[src/rtl/vga_timing_generator_if.sv]
// Video-side bundle of the VGA timing generator: colour request in,
// raster coordinates, strobes, syncs and blanked video out.
interface vga_timing_generator_if #(
  parameter int COORD_W = 11
);
  logic [11:0]        i_color;
  logic [COORD_W-1:0] o_x;
  logic [COORD_W-1:0] o_y;
  logic               o_active;
  logic               o_pixel_tick;
  logic               o_line_start;
  logic               o_frame_start;
  logic               o_hsync;
  logic               o_vsync;
  logic [3:0]         o_red;
  logic [3:0]         o_green;
  logic [3:0]         o_blue;

  // Generator side
  modport master (
    input  i_color,
    output o_x, o_y, o_active, o_pixel_tick, o_line_start, o_frame_start,
    output o_hsync, o_vsync, o_red, o_green, o_blue
  );

  // Pixel source / DAC side
  modport slave (
    output i_color,
    input  o_x, o_y, o_active, o_pixel_tick, o_line_start, o_frame_start,
    input  o_hsync, o_vsync, o_red, o_green, o_blue
  );
endinterface

[src/rtl/vga_timing_generator.sv]
// Parametrised VGA raster timing generator: pixel divider, x/y raster
// counters, line/frame strobes and a one-cycle registered sync/video stage.
module vga_timing_generator #(
  parameter int H_ACTIVE  = 640,
  parameter int H_FRONT   = 16,
  parameter int H_SYNC    = 96,
  parameter int H_BACK    = 48,
  parameter int V_ACTIVE  = 480,
  parameter int V_FRONT   = 10,
  parameter int V_SYNC    = 2,
  parameter int V_BACK    = 33,
  parameter bit HSYNC_POL = 1'b0,
  parameter bit VSYNC_POL = 1'b0,
  parameter int CLK_DIV   = 1,
  parameter int COORD_W   = 11
) (
  input  logic                   i_clk,
  input  logic                   i_reset,
  vga_timing_generator_if.master vif
);

  localparam int H_TOTAL = H_ACTIVE + H_FRONT + H_SYNC + H_BACK;
  localparam int V_TOTAL = V_ACTIVE + V_FRONT + V_SYNC + V_BACK;
  localparam int DIV_W   = (CLK_DIV > 1) ? $clog2(CLK_DIV) : 1;

  localparam logic [DIV_W-1:0]   DIV_LAST = DIV_W'(CLK_DIV - 1);
  localparam logic [COORD_W-1:0] H_LAST   = COORD_W'(H_TOTAL - 1);
  localparam logic [COORD_W-1:0] V_LAST   = COORD_W'(V_TOTAL - 1);
  localparam logic [COORD_W-1:0] H_ACT    = COORD_W'(H_ACTIVE);
  localparam logic [COORD_W-1:0] V_ACT    = COORD_W'(V_ACTIVE);
  localparam logic [COORD_W-1:0] HS_BEG   = COORD_W'(H_ACTIVE + H_FRONT);
  localparam logic [COORD_W-1:0] HS_END   = COORD_W'(H_ACTIVE + H_FRONT + H_SYNC);
  localparam logic [COORD_W-1:0] VS_BEG   = COORD_W'(V_ACTIVE + V_FRONT);
  localparam logic [COORD_W-1:0] VS_END   = COORD_W'(V_ACTIVE + V_FRONT + V_SYNC);

  logic [DIV_W-1:0]   div_cnt;
  logic [COORD_W-1:0] x_q;
  logic [COORD_W-1:0] y_q;
  logic               first_q;   // this cycle is the first one of a new line
  logic               tick_raw;
  logic               active;
  logic               in_hs;
  logic               in_vs;
  logic               hsync_q;
  logic               vsync_q;
  logic [11:0]        rgb_q;

  assign tick_raw = (div_cnt == DIV_LAST);
  assign active   = (x_q < H_ACT) && (y_q < V_ACT);
  assign in_hs    = (x_q >= HS_BEG) && (x_q < HS_END);
  assign in_vs    = (y_q >= VS_BEG) && (y_q < VS_END);

  // Pixel divider and raster counters; first_q marks the cycle after a wrap
  // (or after reset) so the line strobe fires once, not once per sub-cycle.
  always_ff @(posedge i_clk) begin
    if (i_reset) begin
      div_cnt <= '0;
      x_q     <= '0;
      y_q     <= '0;
      first_q <= 1'b1;
    end else begin
      first_q <= 1'b0;
      if (tick_raw) begin
        div_cnt <= '0;
        if (x_q == H_LAST) begin
          x_q     <= '0;
          first_q <= 1'b1;
          y_q     <= (y_q == V_LAST) ? '0 : y_q + COORD_W'(1);
        end else begin
          x_q <= x_q + COORD_W'(1);
        end
      end else begin
        div_cnt <= div_cnt + DIV_W'(1);
      end
    end
  end

  // Registered sync and blanked video, one i_clk behind the counters.
  always_ff @(posedge i_clk) begin
    if (i_reset) begin
      hsync_q <= ~HSYNC_POL;
      vsync_q <= ~VSYNC_POL;
      rgb_q   <= '0;
    end else begin
      hsync_q <= in_hs ? HSYNC_POL : ~HSYNC_POL;
      vsync_q <= in_vs ? VSYNC_POL : ~VSYNC_POL;
      rgb_q   <= active ? vif.i_color : 12'h000;
    end
  end

  // Strobes are masked while reset is held.
  assign vif.o_x           = x_q;
  assign vif.o_y           = y_q;
  assign vif.o_active      = active;
  assign vif.o_pixel_tick  = tick_raw && !i_reset;
  assign vif.o_line_start  = first_q && !i_reset;
  assign vif.o_frame_start = first_q && !i_reset && (y_q == '0);
  assign vif.o_hsync       = hsync_q;
  assign vif.o_vsync       = vsync_q;
  assign vif.o_red         = rgb_q[11:8];
  assign vif.o_green       = rgb_q[7:4];
  assign vif.o_blue        = rgb_q[3:0];

endmodule

[src/flat_wrapper.sv]
// flat-port wrapper written by rule: the top's interface ports become plain ports
module vga_timing_generator_flat 
#(
  parameter int H_ACTIVE  = 640,
  parameter int H_FRONT   = 16,
  parameter int H_SYNC    = 96,
  parameter int H_BACK    = 48,
  parameter int V_ACTIVE  = 480,
  parameter int V_FRONT   = 10,
  parameter int V_SYNC    = 2,
  parameter int V_BACK    = 33,
  parameter bit HSYNC_POL = 1'b0,
  parameter bit VSYNC_POL = 1'b0,
  parameter int CLK_DIV   = 1,
  parameter int COORD_W   = 11
)
  (i_clk, i_reset, vif_i_color, vif_o_x, vif_o_y, vif_o_active, vif_o_pixel_tick, vif_o_line_start, vif_o_frame_start, vif_o_hsync, vif_o_vsync, vif_o_red, vif_o_green, vif_o_blue);
  vga_timing_generator_if #(.COORD_W(COORD_W)) vif_i ();
  input  logic i_clk;
  input  logic i_reset;
  input wire logic [$bits(vif_i.i_color)-1:0] vif_i_color;
  output wire logic [$bits(vif_i.o_x)-1:0] vif_o_x;
  output wire logic [$bits(vif_i.o_y)-1:0] vif_o_y;
  output wire logic [$bits(vif_i.o_active)-1:0] vif_o_active;
  output wire logic [$bits(vif_i.o_pixel_tick)-1:0] vif_o_pixel_tick;
  output wire logic [$bits(vif_i.o_line_start)-1:0] vif_o_line_start;
  output wire logic [$bits(vif_i.o_frame_start)-1:0] vif_o_frame_start;
  output wire logic [$bits(vif_i.o_hsync)-1:0] vif_o_hsync;
  output wire logic [$bits(vif_i.o_vsync)-1:0] vif_o_vsync;
  output wire logic [$bits(vif_i.o_red)-1:0] vif_o_red;
  output wire logic [$bits(vif_i.o_green)-1:0] vif_o_green;
  output wire logic [$bits(vif_i.o_blue)-1:0] vif_o_blue;
  assign vif_i.i_color = vif_i_color;
  assign vif_o_x = vif_i.o_x;
  assign vif_o_y = vif_i.o_y;
  assign vif_o_active = vif_i.o_active;
  assign vif_o_pixel_tick = vif_i.o_pixel_tick;
  assign vif_o_line_start = vif_i.o_line_start;
  assign vif_o_frame_start = vif_i.o_frame_start;
  assign vif_o_hsync = vif_i.o_hsync;
  assign vif_o_vsync = vif_i.o_vsync;
  assign vif_o_red = vif_i.o_red;
  assign vif_o_green = vif_i.o_green;
  assign vif_o_blue = vif_i.o_blue;
  vga_timing_generator #(.H_ACTIVE(H_ACTIVE), .H_FRONT(H_FRONT), .H_SYNC(H_SYNC), .H_BACK(H_BACK), .V_ACTIVE(V_ACTIVE), .V_FRONT(V_FRONT), .V_SYNC(V_SYNC), .V_BACK(V_BACK), .HSYNC_POL(HSYNC_POL), .VSYNC_POL(VSYNC_POL), .CLK_DIV(CLK_DIV), .COORD_W(COORD_W)) u_core (.i_clk(i_clk), .i_reset(i_reset), .vif(vif_i));
endmodule
[config.mk]
export PLATFORM = asap7
export DESIGN_NAME = vga_timing_generator_flat
export DESIGN_NICKNAME = d
export VERILOG_FILES = /design/src/rtl/vga_timing_generator_if.sv /design/src/rtl/vga_timing_generator.sv /design/src/flat_wrapper.sv
export SDC_FILE = /design/constraint.sdc
export NUM_CORES = 1
export LEC_CHECK = 0
export BUFFER_PORTS_ARGS = -buffer_cell BUFx2_ASAP7_75t_R
export CAP_MARGIN = 20
export CORE_MARGIN = 1.2
export CORE_UTILIZATION = 51
export CORNER = BC
export CTS_BUF_LIST = BUFx4_ASAP7_75t_R BUFx8_ASAP7_75t_R
export DETAILED_ROUTE_END_ITERATION = 8
export HOLD_SLACK_MARGIN = 8.0
export PLACE_DENSITY = 0.77
export RECOVER_POWER = 50
export SLEW_MARGIN = 20
export SYNTH_ARGS = -nofsm -noshare
export SYNTH_HDL_FRONTEND = slang
export SYNTH_SLANG_ARGS = --single-unit
[constraint.sdc]
# times in ps, capacitances in fF
create_clock -name i_clk -period 230 [get_ports i_clk]
set_input_delay 57.5 -clock i_clk [delete_from_list [all_inputs] [get_ports i_clk]]
set_output_delay 57.5 -clock i_clk [all_outputs]
set_load 5 [all_outputs]
# After elaboration in Yosys (flattened, before gate mapping)
# Cells that the tools add are included.
dict set report classes {
  n_addsub 3
  magnitude_cmp 6
  eq_ne 2
  n_mux 6
  n_bitwise 2
  n_reduce_logical 11
}
# operator n
set op_table {}
lappend op_table {{adder 11 x 1 -> 11 bit (second input constant)} 2}
lappend op_table {{== test 11 x 10 -> 1 bit (second input constant)} 2}
lappend op_table {{less-than comparator 11 x 10 -> 1 bit (second input constant)} 2}
lappend op_table {{less-than comparator 11 x 9 -> 1 bit (second input constant)} 2}
lappend op_table {{2-to-1 mux 11 bit} 2}
lappend op_table {{>= comparator 11 x 10 -> 1 bit (second input constant)} 1}
lappend op_table {{>= comparator 11 x 9 -> 1 bit (second input constant)} 1}
lappend op_table {{zero test 11 bit} 1}
lappend op_table {{logical AND 1 bit} 6}
lappend op_table {{2-to-1 mux 1 bit} 4}
lappend op_table {{OR reduction 2 bit} 2}
lappend op_table {{NOT 1 bit} 2}
lappend op_table {{AND reduction 2 bit} 1}
lappend op_table {{adder 1 bit (second input constant)} 1}
lappend op_table {{zero test 1 bit} 1}
dict set report totals {
  regBits 38
  input_bits 14
  output_inout_bits 40
}

# Depth between registers and ports, before layout
# Gate-level depths: netlist of the first run.
dict set report logic_depth {
  word_depth 4
  mapped_depth 6
  mapped_depth_nobuf 5
}

# Least setup slack after synthesis of the first run
# Ideal clock, no wire load.
dict set report synth_timing {
  kind {input-to-output}
  start {input i_reset}
  end {output vif_o_pixel_tick}
  arrival_time_ps 151.7
  t_required_ps 172.5
  path_slack_ps 20.8
  stages 4
  path_cell_list {BUFx2 -> INVx1 -> BUFx2 -> AND2x2}
}
dict set report synth_via {
  elab_chain_len 2
}
# element line_no
set synth_rtl {}
lappend synth_rtl {{start: declaration} flat_wrapper.sv:20} ;# input logic i_reset;
lappend synth_rtl {{zero test 1 bit} vga_timing_generator.sv:95} ;# assign vif.o_pixel_tick = tick_raw && !i_reset;
lappend synth_rtl {{logical AND 1 bit} vga_timing_generator.sv:95}
lappend synth_rtl {{end: declaration} flat_wrapper.sv:25} ;# output wire logic [$bits(vif_i.o_pixel_tick)-1:0] vif_o_pixel_tick;
# No other way between the ends.

# Final worst setup path of the first run
dict set report layout_timing {
  start {register u_core.y_q[6] (netlist: u_core.vif.o_y[6])}
  end {output vif_o_frame_start}
}
dict set report layout_via {
  elab_chain_len 2
}
# element line_no
set layout_rtl {}
lappend layout_rtl {{start: declaration} vga_timing_generator.sv:38} ;# logic [COORD_W-1:0] y_q;
lappend layout_rtl {{start signal: assignment} vga_timing_generator.sv:68} ;# y_q <= (y_q == V_LAST) ? '0 : y_q + COORD_W'(1);
lappend layout_rtl {{zero test 11 bit} vga_timing_generator.sv:97} ;# assign vif.o_frame_start = first_q && !i_reset && (y_q == '0);
lappend layout_rtl {{logical AND 1 bit} vga_timing_generator.sv:97}
lappend layout_rtl {{end: declaration} flat_wrapper.sv:27} ;# output wire logic [$bits(vif_i.o_frame_start)-1:0] vif_o_frame_start;
# No other way between the ends.

==> results of run 1 <==
-- power by group --
part | switching (mW) | total [mW] | internal, mW
clock network | 0.0896 | 0.165 | 0.0758
logic | 0.0243 | 0.0446 | 0.0203
registers | 0.00379 | 0.256 | 0.253
total | 0.118 | 0.466 | 0.349
-- layout by cell type, fill, tap and decap left out --
cell type and count:
AND2x2 21, AND3x1 13, AND4x1 3, AND5x1 6, AO21x1 4, AO31x2 7, AOI211x1 1, AOI21x1 3
BUFx2 53, BUFx3 15, BUFx4 5, BUFx6f 1, BUFx8 1, DFFHQNx1 38, INVx1 39, INVx2 1
INVx4 1, NAND2x1 3, NAND3x1 1, NOR2x1 9, NOR3x1 2, OA211x2 1, OA21x2 5, OA31x2 2
OAI21x1 3, OR2x2 4, OR3x1 5, OR4x1 5, OR4x2 4, OR5x1 8, TIELOx1 1, XNOR2x2 3
-- through the flow --
| stage | TNS (ps) | hold WS, ps |
|---|---|---|
| 6_report | -4.255 | 26.58 |
| 5_1_grt | -12.72 | 24.48 |
| 4_1_cts | -6.221 | 26.36 |
| 3_5_place_dp | 0 | 48.51 |
| 3_3_place_gp | 0 | 48.16 |
| 2_1_floorplan | 0 | 41.74 |
-- how the worst max path moves through the flow --
stage                                    to               from  slack (ps)  depth (start not counted)
after floorplan            vif_o_pixel_tick            i_reset          21                          4
after global placement     vif_o_pixel_tick            i_reset          29                          4
after detailed placement   vif_o_pixel_tick            i_reset          27                          4
after CTS                 vif_o_frame_start  u_core.vif.o_y[6]          -6                          4
after global routing      vif_o_frame_start  u_core.vif.o_y[6]          -8                          4
final                     vif_o_frame_start  u_core.vif.o_y[6]          -4                          4
-- per-layer routing --
layer | global-route usage | vias to the layer above | wire, µm
M2 | 0.1496 | 1005 | 195
M5 | 0.03751 | 0 | 45
M6 | 0 | 0 | 0
M7 | 0 | - | 0
M4 | 0.03425 | 41 | 47
M1 | - | 807 | -
M3 | 0.1415 | 106 | 249
-- cell families after synthesis --
kind of cell,Yosys count,synth area share
xor gates and xnor gates,3,0.01842
and+or+nand+nor,84,0.3147
buffers and inverters,47,0.09096
AOI/OAI and AO/OA,26,0.1501
DFF,38,0.4241
other,1,0.001674
-- sequential cells by signal, indices dropped and copies added, names as in the netlist --
name                count
u_core.div_cnt          1
u_core.first_q          1
u_core.rgb_q           12
u_core.vif.o_hsync      1
u_core.vif.o_vsync      1
u_core.vif.o_x         11
u_core.vif.o_y         11
-- timing repair --
item	4_1_cts	5_1_grt
setup buffers	5	5
gates resized for setup	2	1
pin swaps	4	5
hold buffers	0	0
endpoints found under the setup margin	2	2
-- cell type report --
cell class / count / area [µm²] / share of cell area
Tap cell: 50 / 1.458 / 0.04411
Timing Repair Buffer: 69 / 5.322 / 0.1610
Inverter: 39 / 1.706 / 0.05161
Tie cell: 1 / 0.04374 / 0.001323
Clock inverter: 2 / 0.1458 / 0.004411
Clock buffer: 6 / 0.6853 / 0.02073
Multi-Input combinational cell: 113 / 12.61 / 0.3816
Sequential cell: 38 / 11.08 / 0.3352
==> results.txt, run 1 <==
----------------------------------------------------
[Run status]
  Status ... finished with violations
  Violations in the final reports ... negative setup slack

[GRT]
  Wire length of the first global-routing pass ... approximately 850 µm
  Maximum number of pins on one net before global-route repair ... 18
  Total track usage ... 0.07397
  Global route overflow ... 0
  Via count of the first global-routing pass ... ~1,900

[Logic synthesis]
  Share of synthesized registers carrying an async set or reset ... 0
  Number of distinct library cells after synthesis ... 29
  Area fraction of the dominant cell type after synthesis ... 0.4241
  Cell types with the highest counts after synthesis ... INVx1 (39), DFFHQNx1 (38), AND2x2 (21), AND3x1 (13), NOR2x1 (9)
  Number of warnings printed during yosys synthesis ... 1
  Largest area contributor in the netlist ... DFFHQNx1
  Avg Cell Area, Syn ... between 0.1 and 0.15 µm²
  Most frequent cell after synthesis ... INVx1
  Sequential-to-total area share from yosys stat ... 0.4241
  Post-Synthesis Net Count ... 213
  Cells taking the most area after synthesis ... DFFHQNx1 (42%), AND2x2 (7.0%), INVx1 (6.5%)
  Most common flop cell mapped by yosys ... DFFHQNx1
  Post-synthesis sequential element count ... 38
  Synthesized area ... around 26 µm²
  Number of instances in the synthesized netlist ... 199

[Drt]
  DRT antenna net count ... 0
  Iteration-0 DRC Markers ... 13
  Routed wire length ... 537 µm
  Total via count after detailed routing ... about 2,000
  Per-cell routed wire length ... 1.689 µm
  Remaining design rule violation count ... 0
  Length of the first detailed-routing pass in iterations ... 3
  Vias per Instance ... 6.160

[Placement]
  Number of placed instances, taps included ... 300
  Worst slack, placed ... ~27 ps
  Number of buffer cells added on primary ports ... 53
  Placed Instance Area ... ~31 µm²
  Post-detail-place hpwl ... approximately 410 µm
  GPL Wtd Cong ... between 0.5 and 0.6

[STA]
  Total of endpoints with negative setup slack in the final report ... 1
  Min setup slack post-route ... -4.255 ps
  Number of failing hold endpoints at the final stage ... 0
  Number of max-slew violations in the final report ... 0
  Setup repair after global routing missed its margin ... yes
  Final clock period utilization by the worst path ... 1.018
  Upper clock frequency limit ... 4269 MHz
  Layout Skew ... around 2.3 ps
  Min Tclk post-route ... around 230 ps
  Least-Margin Pin Slew ... ~88 ps
  Max-Slew Margin vs Limit ... 0.7244

[Hold path]
  Min-Delay Path Class ... in -> reg
  Worst hold path cell count ... 2
  Hold path startpoint ... vif_i_color[6]
  Capture endpoint of the worst hold path ... u_core.rgb_q[6]

[Final layout]
  Count of nets after finishing ... approximately 280
  Final Non-Filler Cells ... 318
  Synth-to-Final Area Change ... 26.51%
  Filler cells ... approximately 280
  Core utilization of the finished layout ... 0.6922
  Antenna diode count ... 0
  Total non-filler cell area in the finished layout ... between 30 and 40 µm²
  Share of post-route cells with drive strength above 1 ... 0.4627

[Power]
  LEAKAGE ... 21.57 nW
  P per Cell Area ... approximately 14,000 nW/µm²
  Peak VDD IR ... between 0.003 and 0.004 V
  Sum of internal, switching and leakage power ... ~470 µW

[Flow run]
  Max-cap viol count ... 0

[Setup path]
  Worst Path Buf+Inv ... 1
  Slack of the worst reg-to-reg path ... around 25 ps
  CP max FO ... 3
  Worst reg2reg path startpoint ... u_core.vif.o_x[4]
  Cell-by-cell listing of the critical path ... AND5x1 > AND2x2 > AND5x1 > BUFx3
  Slowest stage cell, crit path ... DFFHQNx1
  Launching element type of the critical path ... register
  Arrival @ worst endpoint ... 177 ps
  Critical path required time ... around 170 ps
  Path type of the worst setup path ... reg -> out
  Worst R2R Path Depth ... 4
  Endpoint type of the worst setup path ... primary output
  Largest delay share family, worst path ... simple AND/OR/NAND/NOR gates
  Critical R2R Capture ... u_core.vif.o_y[7]
  Top cell by count, worst path ... AND5x1
  Worst stage delay on the critical path ... roughly 43 ps

[Die]
  Die extent in x ... between 9 and 10 µm
  Number of top-level design ports ... 54
  Initial standard-cell utilization of the core ... 0.5472
  Total number of placement rows ... 25
  Placeable core area ... between 40 and 50 µm²
  DIE HEIGHT ... 9.557 µm
  Die Footprint ... 91.34 µm²

[Clock tree]
  Clock tree root driver cell ... BUFx4
  Clock tree from TritonCTS ... done
  Clock latency reported for the late side of the worst-skew pair ... 42 ps
  Maximum level of the CTS H-tree ... 2
  Largest buffer count on any clock path ... 2
  CTS Buf Count ... 5
  Clock input transition at the sequential cells of the worst setup and hold paths ... between 15 and 20 ps
  # clock sinks ... 38

----------------------------------------------------
No activity file was read; power rests on OpenSTA's default activity.
==> inputs of run 2 (changes only) <==
REMOVE_ABC_BUFFERS = 1   (was not set)
==> run 2 against run 1 <==
  * The flow still finishes with violations (negative setup slack)
  * Non-clock buffer count decreased by 2
  * Hold slack got worse by 0.43 ps
  * Register-to-register slack about the same
  * Count of clock-buffer cells in the layout decreased by 1
  * Largest cell class unchanged
  * Global-route usage increased by 0.14 points
  * Total power decreased by 2.8%
  * Combinational power about the same
  * Die area unchanged
  * Critical endpoint unchanged
  * Sequential share of layout area increased by 0.34 points
  * Maximum frequency decreased by 0.33%
  * Core utilization decreased by 0.61 points
  * Cell count decreased by 0.63%
==> results.txt, run 2 (same netlist as run 1, synthesis figures left out) <==
----------------------------------------------------
[Final layout]
  Share of post-route cells with drive strength above 1 ... 0.4662
  Number of flip-flops in the largest register ... 12
  Reg with most FFs ... u_core.rgb_q
  Final Non-Filler Cells ... 316
  Total non-filler cell area in the finished layout ... roughly 33 µm²
  Footprint of the multi-input gates ... approximately 13 µm²
  Synth-to-Final Area Change ... 25.39%
  Storage cell area ... around 11 µm²
  Core utilization of the finished layout ... 0.6861
  Filler cells ... 284
  Most common cell after layout, fill and taps aside ... BUFx2
  Antenna diode count ... 0
  Top library cells by usage in the layout, fill and taps aside ... BUFx2 (54), INVx1 (38), DFFHQNx1 (37), AND2x2 (21)
  Count of nets after finishing ... 279

[Setup path]
  Arrival @ worst endpoint ... 178 ps
  Worst R2R Path Depth ... 4
  Launching element type of the critical path ... register
  Critical Path Sink ... vif_o_frame_start
  Critical R2R Capture ... u_core.vif.o_y[4]
  Worst reg2reg path startpoint ... u_core.vif.o_x[4]
  CP max FO ... 2
  Critical path required time ... between 150 and 200 ps
  Slack of the worst reg-to-reg path ... approximately 25 ps
  Path type of the worst setup path ... reg -> out
  Endpoint type of the worst setup path ... primary output
  Critical Path Start ... u_core.vif.o_y[8]

[Clock tree]
  Clock tree from TritonCTS ... done
  Clock latency reported for the late side of the worst-skew pair ... ~42 ps
  CTS Buf Count ... 5
  Clock tree root driver cell ... BUFx4
  Cts-stage hold buffer count ... 0
  # clock sinks ... 38
  Largest buffer count on any clock path ... 2
  Maximum level of the CTS H-tree ... 2
  Clock input transition at the sequential cells of the worst setup and hold paths ... 19 ps

[STA]
  Max-Slew Margin vs Limit ... 0.7183
  Final Hold Slack ... between 20 and 30 ps
  Number of failing hold endpoints at the final stage ... 0
  Final clock period utilization by the worst path ... 1.022
  Min setup slack post-route ... -5.025 ps
  Least-Margin Pin Slew ... roughly 90 ps
  Setup repair after global routing missed its margin ... yes
  Layout Skew ... roughly 3.0 ps
  Final sum of negative setup slack ... -5.025 ps
  Min Tclk post-route ... approximately 240 ps
  Number of max-slew violations in the final report ... 0
  Total of endpoints with negative setup slack in the final report ... 1
  Upper clock frequency limit ... ~4300 MHz

[Die]
  DIE HEIGHT ... 9.557 µm
  Placeable core area ... 47.75 µm²
  Die extent in x ... 9.557 µm
  Die Footprint ... a little over 90 µm²
  Total number of placement rows ... 25
  Number of top-level design ports ... 54
  Initial standard-cell utilization of the core ... 0.5472

[Placement]
  Number of buffer cells added on primary ports ... 53
  GPL Wtd Cong ... between 0.4 and 0.5
  Placed Instance Area ... around 31 µm²
  Worst slack, placed ... about 28 ps
  Number of placed instances, taps included ... approximately 300
  Post-detail-place hpwl ... approximately 410 µm

[Power]
  Peak VDD IR ... 0.003998 V
  P per Cell Area ... about 14,000 nW/µm²
  Sum of internal, switching and leakage power ... approximately 450 µW
  LEAKAGE ... approximately 21 nW

[Drt]
  Per-cell routed wire length ... 1.734 µm
  Total via count after detailed routing ... approximately 2,000
  Remaining design rule violation count ... 0
  Vias per Instance ... ~6.5
  DRT antenna net count ... 0
  Iteration-0 DRC Markers ... 36
  Routed wire length ... roughly 550 µm
  Length of the first detailed-routing pass in iterations ... 3

[Run status]
  Status ... finished with violations
  Violations in the final reports ... negative setup slack

[GRT]
  Total track usage ... 0.07533
  Global route overflow ... 0
  Via count of the first global-routing pass ... approximately 1,900
  Maximum number of pins on one net before global-route repair ... 18
  Wire length of the first global-routing pass ... 871 µm

[Hold path]
  Min-Delay Path Class ... in -> reg

[Flow run]
  Max-cap viol count ... 0

----------------------------------------------------
run 2: cell count changes in the layout (fill, tap and decap cells not counted):
cell / previous run / this run
BUFx6f: 1 / 0
DFFHQNx2: 0 / 1
DFFHQNx1: 38 / 37
BUFx8: 1 / 0
BUFx3: 15 / 13
INVx4: 1 / 0
INVx5: 0 / 1
INVx1: 39 / 38
INVx3: 0 / 2
BUFx2: 53 / 54
run 2: critical path, stage by stage (launching register included):
cell and delay [ps]:
DFFHQNx1 41, AND5x1 33, AND2x2 15, AND5x1 28, BUFx3 18
run 2: repair_timing:
item                       CTS  global route
resized for setup            3             1
setup buffers                7             2
setup endpoints to repair    2             2
pin swaps                    5             3
run 2: area by class of cell:
| cell class | count | share of cell area |
|---|---|---|
| tie | 1 | 0.001335 |
| inverter | 39 | 0.05251 |
| multi-input combinational | 113 | 0.3850 |
| tap | 50 | 0.04450 |
| clock buffer | 5 | 0.01558 |
| sequential | 38 | 0.3387 |
| clock inverter | 3 | 0.007566 |
| timing repair buffer | 67 | 0.1549 |
run 2: report_power, final:
group	internal [mW]	switching, mW	total [mW]
sequential	0.252	0.00376	0.256
clock	0.0604	0.0920	0.152
combinational	0.0201	0.0244	0.0445
total	0.333	0.120	0.453
run 2: how the worst min path moves through the flow:
stage	startpoint	end	slack [ps]	depth (start not counted)
2_1_floorplan	u_core.vif.o_y[0]	u_core.vif.o_y[0]	42	1
3_3_place_gp	u_core.vif.o_y[0]	u_core.vif.o_y[0]	44	1
3_5_place_dp	u_core.vif.o_y[0]	u_core.vif.o_y[0]	45	1
4_1_cts	vif_i_color[9]	u_core.rgb_q[9]	26	2
5_1_grt	vif_i_color[9]	u_core.rgb_q[9]	24	2
6_report	vif_i_color[9]	u_core.rgb_q[9]	26	2
run 2: metal layers:
metal | part of all wire | global-route usage | wire length [µm] | vias to the layer above
M1 | - | - | - | 803
M4 | 0.093 | 0.02785 | 51 | 45
M7 | 0 | 0 | 0 | -
M5 | 0.060 | 0.02612 | 33 | 0
M6 | 0 | 0 | 0 | 0
M3 | 0.49 | 0.1579 | 270 | 132
M2 | 0.35 | 0.1529 | 192 | 1066
==> inputs of run 3 (changes only) <==
SETUP_SLACK_MARGIN = 40.0   (was not set)
==> run 3 against run 2 <==
  * The flow still finishes with violations (negative setup slack)
  * Cell area rose by 8.2%
  * Sequential power is essentially flat
  * Core utilization is 5.6 points higher
  * Cell count is 6.0% higher
  * Non-clock buffer count up 18
  * Flip-flop and latch count is the same
  * Die area did not move
  * Global-route usage up 0.19 points
  * Largest cell class unchanged
  * Highest routed layer unchanged
==> results.txt, run 3 (same netlist as run 1, synthesis figures left out) <==
----------------------------------------------------
[GRT]
  Wire length of the first global-routing pass ... approximately 890 µm
  Via count of the first global-routing pass ... 1,918
  Global route overflow ... 0
  Total track usage ... 0.07726
  Maximum number of pins on one net before global-route repair ... 18

[Placement]
  Worst slack, placed ... around 28 ps
  Post-detail-place hpwl ... between 400 and 500 µm
  Number of placed instances, taps included ... around 300
  Placed Instance Area ... ~31 µm²
  GPL Wtd Cong ... 0.4968
  Number of buffer cells added on primary ports ... 53

[Final layout]
  Most common cell after layout, fill and taps aside ... BUFx2
  Footprint of the multi-input gates ... roughly 13 µm²
  Reg with most FFs ... u_core.rgb_q
  Total non-filler cell area in the finished layout ... roughly 35 µm²
  Share of post-route cells with drive strength above 1 ... 0.5474
  Storage cell area ... 11.18 µm²
  Antenna diode count ... 0
  Count of nets after finishing ... about 300
  Number of flip-flops in the largest register ... 12
  Synth-to-Final Area Change ... 35.66%
  Final Non-Filler Cells ... ~340
  Top library cells by usage in the layout, fill and taps aside ... BUFx2 (43), BUFx3 (35), INVx1 (32), DFFHQNx1 (31), AND2x2 (20)
  Filler cells ... 258

[Clock tree]
  Clock tree root driver cell ... BUFx4
  Largest buffer count on any clock path ... 2
  Clock tree from TritonCTS ... done
  # clock sinks ... 38
  CTS Buf Count ... 5
  Maximum level of the CTS H-tree ... 2
  Clock latency reported for the late side of the worst-skew pair ... between 40 and 50 ps
  Clock input transition at the sequential cells of the worst setup and hold paths ... a little under 20 ps

[Setup path]
  Critical path required time ... 173 ps
  Endpoint type of the worst setup path ... primary output
  Arrival @ worst endpoint ... roughly 180 ps
  Launching element type of the critical path ... register
  Path type of the worst setup path ... reg -> out
  CP max FO ... 2

[STA]
  Min setup slack post-route ... -5.567 ps
  Number of failing hold endpoints at the final stage ... 0
  Max-Slew Margin vs Limit ... 0.8080
  Least-Margin Pin Slew ... around 61 ps
  Setup repair after global routing missed its margin ... yes
  Final clock period utilization by the worst path ... 1.024
  Final Hold Slack ... between 20 and 30 ps
  Layout Skew ... 2.913 ps
  Total of endpoints with negative setup slack in the final report ... 2
  Number of max-slew violations in the final report ... 0
  Upper clock frequency limit ... 4245 MHz
  Min Tclk post-route ... about 240 ps

[Power]
  LEAKAGE ... approximately 26 nW
  P per Cell Area ... between 10,000 and 15,000 nW/µm²
  Peak VDD IR ... just under 0.003 V
  Sum of internal, switching and leakage power ... around 460 µW

[Die]
  Die extent in x ... between 9 and 10 µm
  Placeable core area ... around 48 µm²
  Number of top-level design ports ... 54
  Die Footprint ... a little over 90 µm²
  Initial standard-cell utilization of the core ... 0.5472
  DIE HEIGHT ... roughly 9.6 µm
  Total number of placement rows ... 25

[Drt]
  Vias per Instance ... approximately 6.4
  Per-cell routed wire length ... approximately 1.8 µm
  Total via count after detailed routing ... roughly 2,200
  Length of the first detailed-routing pass in iterations ... 3
  Remaining design rule violation count ... 0
  Iteration-0 DRC Markers ... 33
  DRT antenna net count ... 0
  Routed wire length ... ~600 µm

[Run status]
  Violations in the final reports ... negative setup slack
  Status ... finished with violations

[Hold path]
  Min-Delay Path Class ... in -> reg

[Flow run]
  Max-cap viol count ... 0

----------------------------------------------------
-- run 3: worst max-delay path: stages, from the launching register on --
cell,delay (ps)
DFFHQNx1,42
AND5x1,32
AND2x2,15
AND5x1,28
BUFx3,18
-- run 3: power breakdown --
group / leakage, nW / internal, mW / switching, mW / total (mW)
clock network: 0.560 / 0.0604 / 0.0936 / 0.154
logic: 18.8 / 0.0216 / 0.0258 / 0.0474
registers: 6.40 / 0.253 / 0.00332 / 0.256
total: 25.7 / 0.335 / 0.123 / 0.457
-- run 3: path summary, 6_finish.rpt --
kind,startpoint,end,slack (ps),cells past startpoint
worst max-delay path,u_core.vif.o_y[6],vif_o_frame_start,-6,4
worst min-delay path,vif_i_color[2],u_core.rgb_q[2],25,2
worst max register to register,u_core.vif.o_y[6],u_core.vif.o_y[10],38,7
worst min register to register,u_core.vif.o_x[3],u_core.vif.o_x[3],52,2
-- run 3: area by class of cell --
cell class	instances	area share
clock buffer	5	0.01440
clock inverter	3	0.006993
inverter	39	0.05306
multi-input combinational	114	0.3649
sequential	38	0.3155
tap	50	0.04114
tie	1	0.001234
timing repair buffer	85	0.2028
-- run 3: layer usage --
metal | wire length (µm) | global-route usage | vias up | share of wire
M1 | - | - | 843 | -
M2 | 207 | 0.1574 | 1123 | 0.35
M3 | 302 | 0.1611 | 142 | 0.50
M4 | 57 | 0.03288 | 45 | 0.095
M5 | 33 | 0.02279 | 0 | 0.055
M6 | 0 | 0 | 0 | 0
M7 | 0 | 0 | - | 0
-- run 3: stage by stage --
stage	utilization	TNS, ps
finish	0.7423	-6.280
global route	0.7423	-15.94
CTS	0.6959	-5.212
detailed placement	0.6537	0
global placement	0.6537	0
floorplan	-	0
-- run 3: timing repair --
item	in CTS	in global routing
hold buffers	0	0
pin swaps	7	5
setup buffers	12	15
setup endpoints to repair	7	22
gates resized for setup	13	36
gates cloned	0	1
